===== src/rtl/uart_tx.sv =====
// UART transmitter: start bit, 5-8 data bits LSB first, optional parity, 1-2 stop bits.
// Bit timing comes from the 16x oversample tick; the frame start is gated by cts_n.
module uart_tx #(
  parameter int TICKS_PER_BIT = 16
) (
  input  logic        clk,
  input  logic        reset,
  input  logic        tx_tick,
  input  logic [1:0]  data_bit_num_i,
  input  logic        parity_en_i,
  input  logic        parity_type_i,
  input  logic        stop_bit_num_i,
  input  logic [31:0] tx_data_i,
  input  logic        start_tx_i,
  input  logic        cts_n,
  output logic        tx,
  output logic        tx_busy_o,
  output logic        tx_done_o,
  output logic        tx_enable
);

  localparam int CW = (TICKS_PER_BIT > 1) ? $clog2(TICKS_PER_BIT) : 1;
  localparam logic [CW-1:0] TICK_MAX = CW'(TICKS_PER_BIT - 1);

  typedef enum logic [2:0] {TX_IDLE, TX_START, TX_DATA, TX_PARITY, TX_STOP} state_t;

  state_t          state_reg;
  logic [CW-1:0]   tick_cnt_reg;
  logic [2:0]      bit_idx_reg;
  logic            stop_cnt_reg;
  logic [7:0]      data_reg;
  logic [1:0]      data_bit_num_reg;
  logic            parity_en_reg;
  logic            parity_reg;
  logic            stop_bit_num_reg;
  logic            tx_reg;
  logic            busy_reg;
  logic            done_reg;
  logic            enable_reg;

  logic [7:0]      mask;
  logic [7:0]      masked_data;
  logic            bit_end;
  logic [2:0]      last_idx;
  logic            unused_bits;

  assign unused_bits = ^tx_data_i[31:8];

  always_comb begin
    mask = 8'hFF;
    case (data_bit_num_i)
      2'b00:   mask = 8'h1F;
      2'b01:   mask = 8'h3F;
      2'b10:   mask = 8'h7F;
      default: mask = 8'hFF;
    endcase
  end

  assign masked_data = tx_data_i[7:0] & mask;
  assign bit_end     = tx_tick && (tick_cnt_reg == TICK_MAX);
  // Data length code 0..3 maps to last bit index 4..7.
  assign last_idx    = 3'd4 + {1'b0, data_bit_num_reg};

  always_ff @(posedge clk or posedge reset) begin
    if (reset) begin
      state_reg        <= TX_IDLE;
      tick_cnt_reg     <= '0;
      bit_idx_reg      <= '0;
      stop_cnt_reg     <= 1'b0;
      data_reg         <= '0;
      data_bit_num_reg <= '0;
      parity_en_reg    <= 1'b0;
      parity_reg       <= 1'b0;
      stop_bit_num_reg <= 1'b0;
      tx_reg           <= 1'b1;
      busy_reg         <= 1'b0;
      done_reg         <= 1'b0;
      enable_reg       <= 1'b0;
    end else begin
      done_reg <= 1'b0;
      if (state_reg == TX_IDLE) begin
        if (start_tx_i && !cts_n) begin
          data_reg         <= masked_data;
          data_bit_num_reg <= data_bit_num_i;
          parity_en_reg    <= parity_en_i;
          parity_reg       <= parity_type_i ? (^masked_data) : ~(^masked_data);
          stop_bit_num_reg <= stop_bit_num_i;
          tick_cnt_reg     <= '0;
          bit_idx_reg      <= '0;
          stop_cnt_reg     <= 1'b0;
          state_reg        <= TX_START;
          tx_reg           <= 1'b0;
          busy_reg         <= 1'b1;
          enable_reg       <= 1'b1;
        end
      end else if (tx_tick) begin
        tick_cnt_reg <= bit_end ? '0 : tick_cnt_reg + 1'b1;
        if (bit_end) begin
          case (state_reg)
            TX_START: begin
              state_reg   <= TX_DATA;
              bit_idx_reg <= '0;
              tx_reg      <= data_reg[0];
            end
            TX_DATA: begin
              if (bit_idx_reg == last_idx) begin
                if (parity_en_reg) begin
                  state_reg <= TX_PARITY;
                  tx_reg    <= parity_reg;
                end else begin
                  state_reg    <= TX_STOP;
                  stop_cnt_reg <= 1'b0;
                  tx_reg       <= 1'b1;
                end
              end else begin
                bit_idx_reg <= bit_idx_reg + 3'd1;
                tx_reg      <= data_reg[bit_idx_reg + 3'd1];
              end
            end
            TX_PARITY: begin
              state_reg    <= TX_STOP;
              stop_cnt_reg <= 1'b0;
              tx_reg       <= 1'b1;
            end
            TX_STOP: begin
              if (stop_cnt_reg == stop_bit_num_reg) begin
                state_reg  <= TX_IDLE;
                done_reg   <= 1'b1;
                busy_reg   <= 1'b0;
                enable_reg <= 1'b0;
              end else begin
                stop_cnt_reg <= 1'b1;
              end
            end
            default: begin
              state_reg <= TX_IDLE;
              tx_reg    <= 1'b1;
            end
          endcase
        end
      end
    end
  end

  assign tx        = tx_reg;
  assign tx_busy_o = busy_reg;
  assign tx_done_o = done_reg;
  assign tx_enable = enable_reg;

endmodule


===== config.mk =====
export PLATFORM = ihp-sg13g2
export DESIGN_NAME = uart_tx
export DESIGN_NICKNAME = d
export VERILOG_FILES = /design/src/rtl/uart_tx.sv
export SDC_FILE = /design/constraint.sdc
export NUM_CORES = 1
export LEC_CHECK = 0
export BUFFER_PORTS_ARGS = -buffer_cell sg13g2_buf_2
export CAP_MARGIN = 20
export CORE_UTILIZATION = 35
export DETAILED_ROUTE_END_ITERATION = 6
export SYNTH_ARGS = -nofsm -noshare
export SYNTH_HDL_FRONTEND = slang
export SYNTH_SLANG_ARGS = --single-unit

===== constraint.sdc =====
create_clock -name clk -period 1.3 [get_ports clk]
set_input_delay 0.065 -clock clk [delete_from_list [all_inputs] [get_ports clk]]
set_output_delay 0.065 -clock clk [all_outputs]
set_load 0.005 [all_outputs]

==> results.toml <==
[critical_path]
rrSetupSlack_ns = 0.09
crit_type = "flip-flop to flip-flop"
cp-start-kind = "flip-flop"
crit_chain = "nand3_1 -> or4_2 -> a221oi_1 -> a22oi_1 -> o21ai_1"
crit_family = "compound AO/OA/AOI/OAI gates"
crit_arrival_ns = 1.27
required_ns = 1.37
critPathCaptureType = "flip-flop"
cp_slowest_cell = "or4_2"
max_stage_delay_ns = 0.29
path_buf_inv = 0
cp_max_fo = 5

[logic_synthesis]
yosysSeqAreaShare_pct = 47.5
synthFlopType = "dfrbpq_1"
postSynthAreaPerCell_um2 = 17.1
yosysMostFrequentCell = "dfrbpq_1"
yosys-top-cells-area = "dfrbpq_1 (47%), mux2_1 (6.5%), o21ai_1 (5.5%)"
synth_cells = 163
yosys_warnings = 1
yosysUniqueCellTypes = 28
synthTopCellsByCount = "dfrbpq_1 (27), o21ai_1 (17), nand2_1 (16)"
ys_seq_elements = 27
synth_area_leader_cell = "dfrbpq_1"
syn_nets = 205
netlist_area_um2 = 2790
yosys.area.top_type_share_pct = 47.5

[layout]
seq_area_um2 = 1320
fin_nets = 242
largest_reg_flops = 8
antenna_cells = 0
multiInputGateArea_um2 = 1260
n_fill_cell = 497
final_util_pct = 39.5
drive_gt1_share_pct = 15.1
syn_to_final_growth_pct = 9.51

[sta]
hold_slack_ns = 0.0505
fmax_mhz = 829
skew_ns = 0.00438
worst_pin_slew_ns = 0.240
setup_viol = 0
rsz0062_at_grt = "no"
fin_setup_tns_ns = 0
final.setup.worst_slack_ns = 0.0939
fanout_violations = 0
post-route-period-util_pct = 92.8
hold_viol = 0
relSlewSlack_pct = 90.4
drv_slew = 0
fin_crit_ns = 1.21

[floorplanning]
chipWidth_um = 124
start_util_pct = 36.1
core_area_um2 = 7720
dieArea_um2 = 15400
taps = 0
rows = 23
ios = 46
die_y_um = 124

[global_route]
grt.total_usage_pct = 4.17
grt-ovfl-total = 0
grt_pass1_wl_um = 7290
grt_max_degree = 9
grt_pass1_vias = 1318
antenna_found_initial = 0

[cts]
ctsResizeCount = 0
postCtsHoldBufs = 0
cts_made_buffers = 5
clock-sinks = 27
insertion_delay_ns = 0.20
clkTransAtPathRegs_ns = 0.05
cts_buffer_depth = 2
htree_levels = 2
cts_root_buf = "buf_4"
post-cts-setup-buffer-count = 0
cts_tree = "built"

[place]
globalplace.congestion = 0.474
place_ws_ns = 0.0673
dp_hpwl_um = 3390
numPortBuffers = 21

[power_and_ir_drop]
p_total_w = 0.00287
power.density_nw_per_um2 = 940
max-vdd-ir-drop_mv = 9.84
power.switching_w = 0.000744
combPwrFrac_pct = 29.0
power_frac_seq_pct = 59.9
swShare_pct = 26.0
p_leak_nw = 302
internal_power_w = 0.00212
pwr-share-clk_pct = 11.2

[routing]
dr_wl_metal3_um = 2020
wl_metal2_um = 2210
dr.pass1.iters = 4
metal4WireLength_um = 33
drtIter0Drc = 60
routed.top_layer = "Metal4"
via_per_inst = 6.10
vias = 1214
postRouteAntennaNets = 0
wire_per_inst_um = 21.4
routed_wl_um = 4270
drcViolationCount = 0

[hold_path]
hold_class = "input pin to flip-flop"

[run_status]
status = "complete, no violations"

[flow_run]
max_cap_viol_count = 0
per-stage QoR:
stage | instance area [um^2] | std cells
2_1_floorplan | 2790 | 163
3_3_place_gp | 2970 | 193
3_5_place_dp | 2970 | 193
4_1_cts | 3050 | 199
5_1_grt | 3050 | 199
6_report | 3050 | 199
kinds of logic after synthesis:
kind of cell    share of synthesized area [%]
simple gates                             18.8
compound gates                           12.3
flops                                    47.5
buf+inv                                  7.36
xor+xnor                                 6.25
mux                                      7.88
placed cells by master (no fill, tap or decap), drive strengths merged, types with 2 or more instances in the layout:
cell,n
mux2,10
nand2b,8
a22oi,3
inv,12
nand3,7
nand4,4
o21ai,17
nor3,4
a221oi,5
a21oi,5
xor2,2
nor2b,4
nor2,7
dfrbpq,27
a21o,3
nand2,16
xnor2,10
buf,45
and2,5
cell type report:
class	instances	area share, %
clock inverter	1	0.178
clock buffer	5	2.38
sequential	27	43.3
timing repair buffer	40	10.9
inverter	11	1.96
multi-input combinational	115	41.3
metal layers:
metal / GRT usage, % / up-vias
Metal5: 0 / -
Metal1: - / 655
Metal2: 10.6 / 549
Metal3: 6.59 / 10
Metal4: 0 / 0
power groups by stage:
stage | Clock, W | Combinational [W] | Sequential (W)
after global placement | 0 | 0.000813 | 0.00174
after detailed placement | 0 | 0.000822 | 0.00174
after floorplan | 0 | 0.000747 | 0.00168
after global routing | 0.000356 | 0.000944 | 0.00175
final | 0.000320 | 0.000831 | 0.00172
after CTS | 0.000326 | 0.000826 | 0.00172
final timing paths:
path / endpoint / startpoint / depth (start not counted)
setup / recovery: bit_idx_reg[2]$_DFFE_PP0P_ / tick_cnt_reg[2]$_DFFE_PP0P_ / 5
hold / removal: parity_en_reg$_DFFE_PP0P_ / parity_en_i / 2
setup reg to reg: bit_idx_reg[2]$_DFFE_PP0P_ / tick_cnt_reg[2]$_DFFE_PP0P_ / 5
hold reg to reg: parity_reg$_DFFE_PP0P_ / parity_reg$_DFFE_PP0P_ / 2
max in group asynchronous: tx$_DFFE_PP1P_ / reset / 3
min in group asynchronous: tick_cnt_reg[1]$_DFFE_PP0P_ / reset / 2
Power figures use the tool's default switching activity.
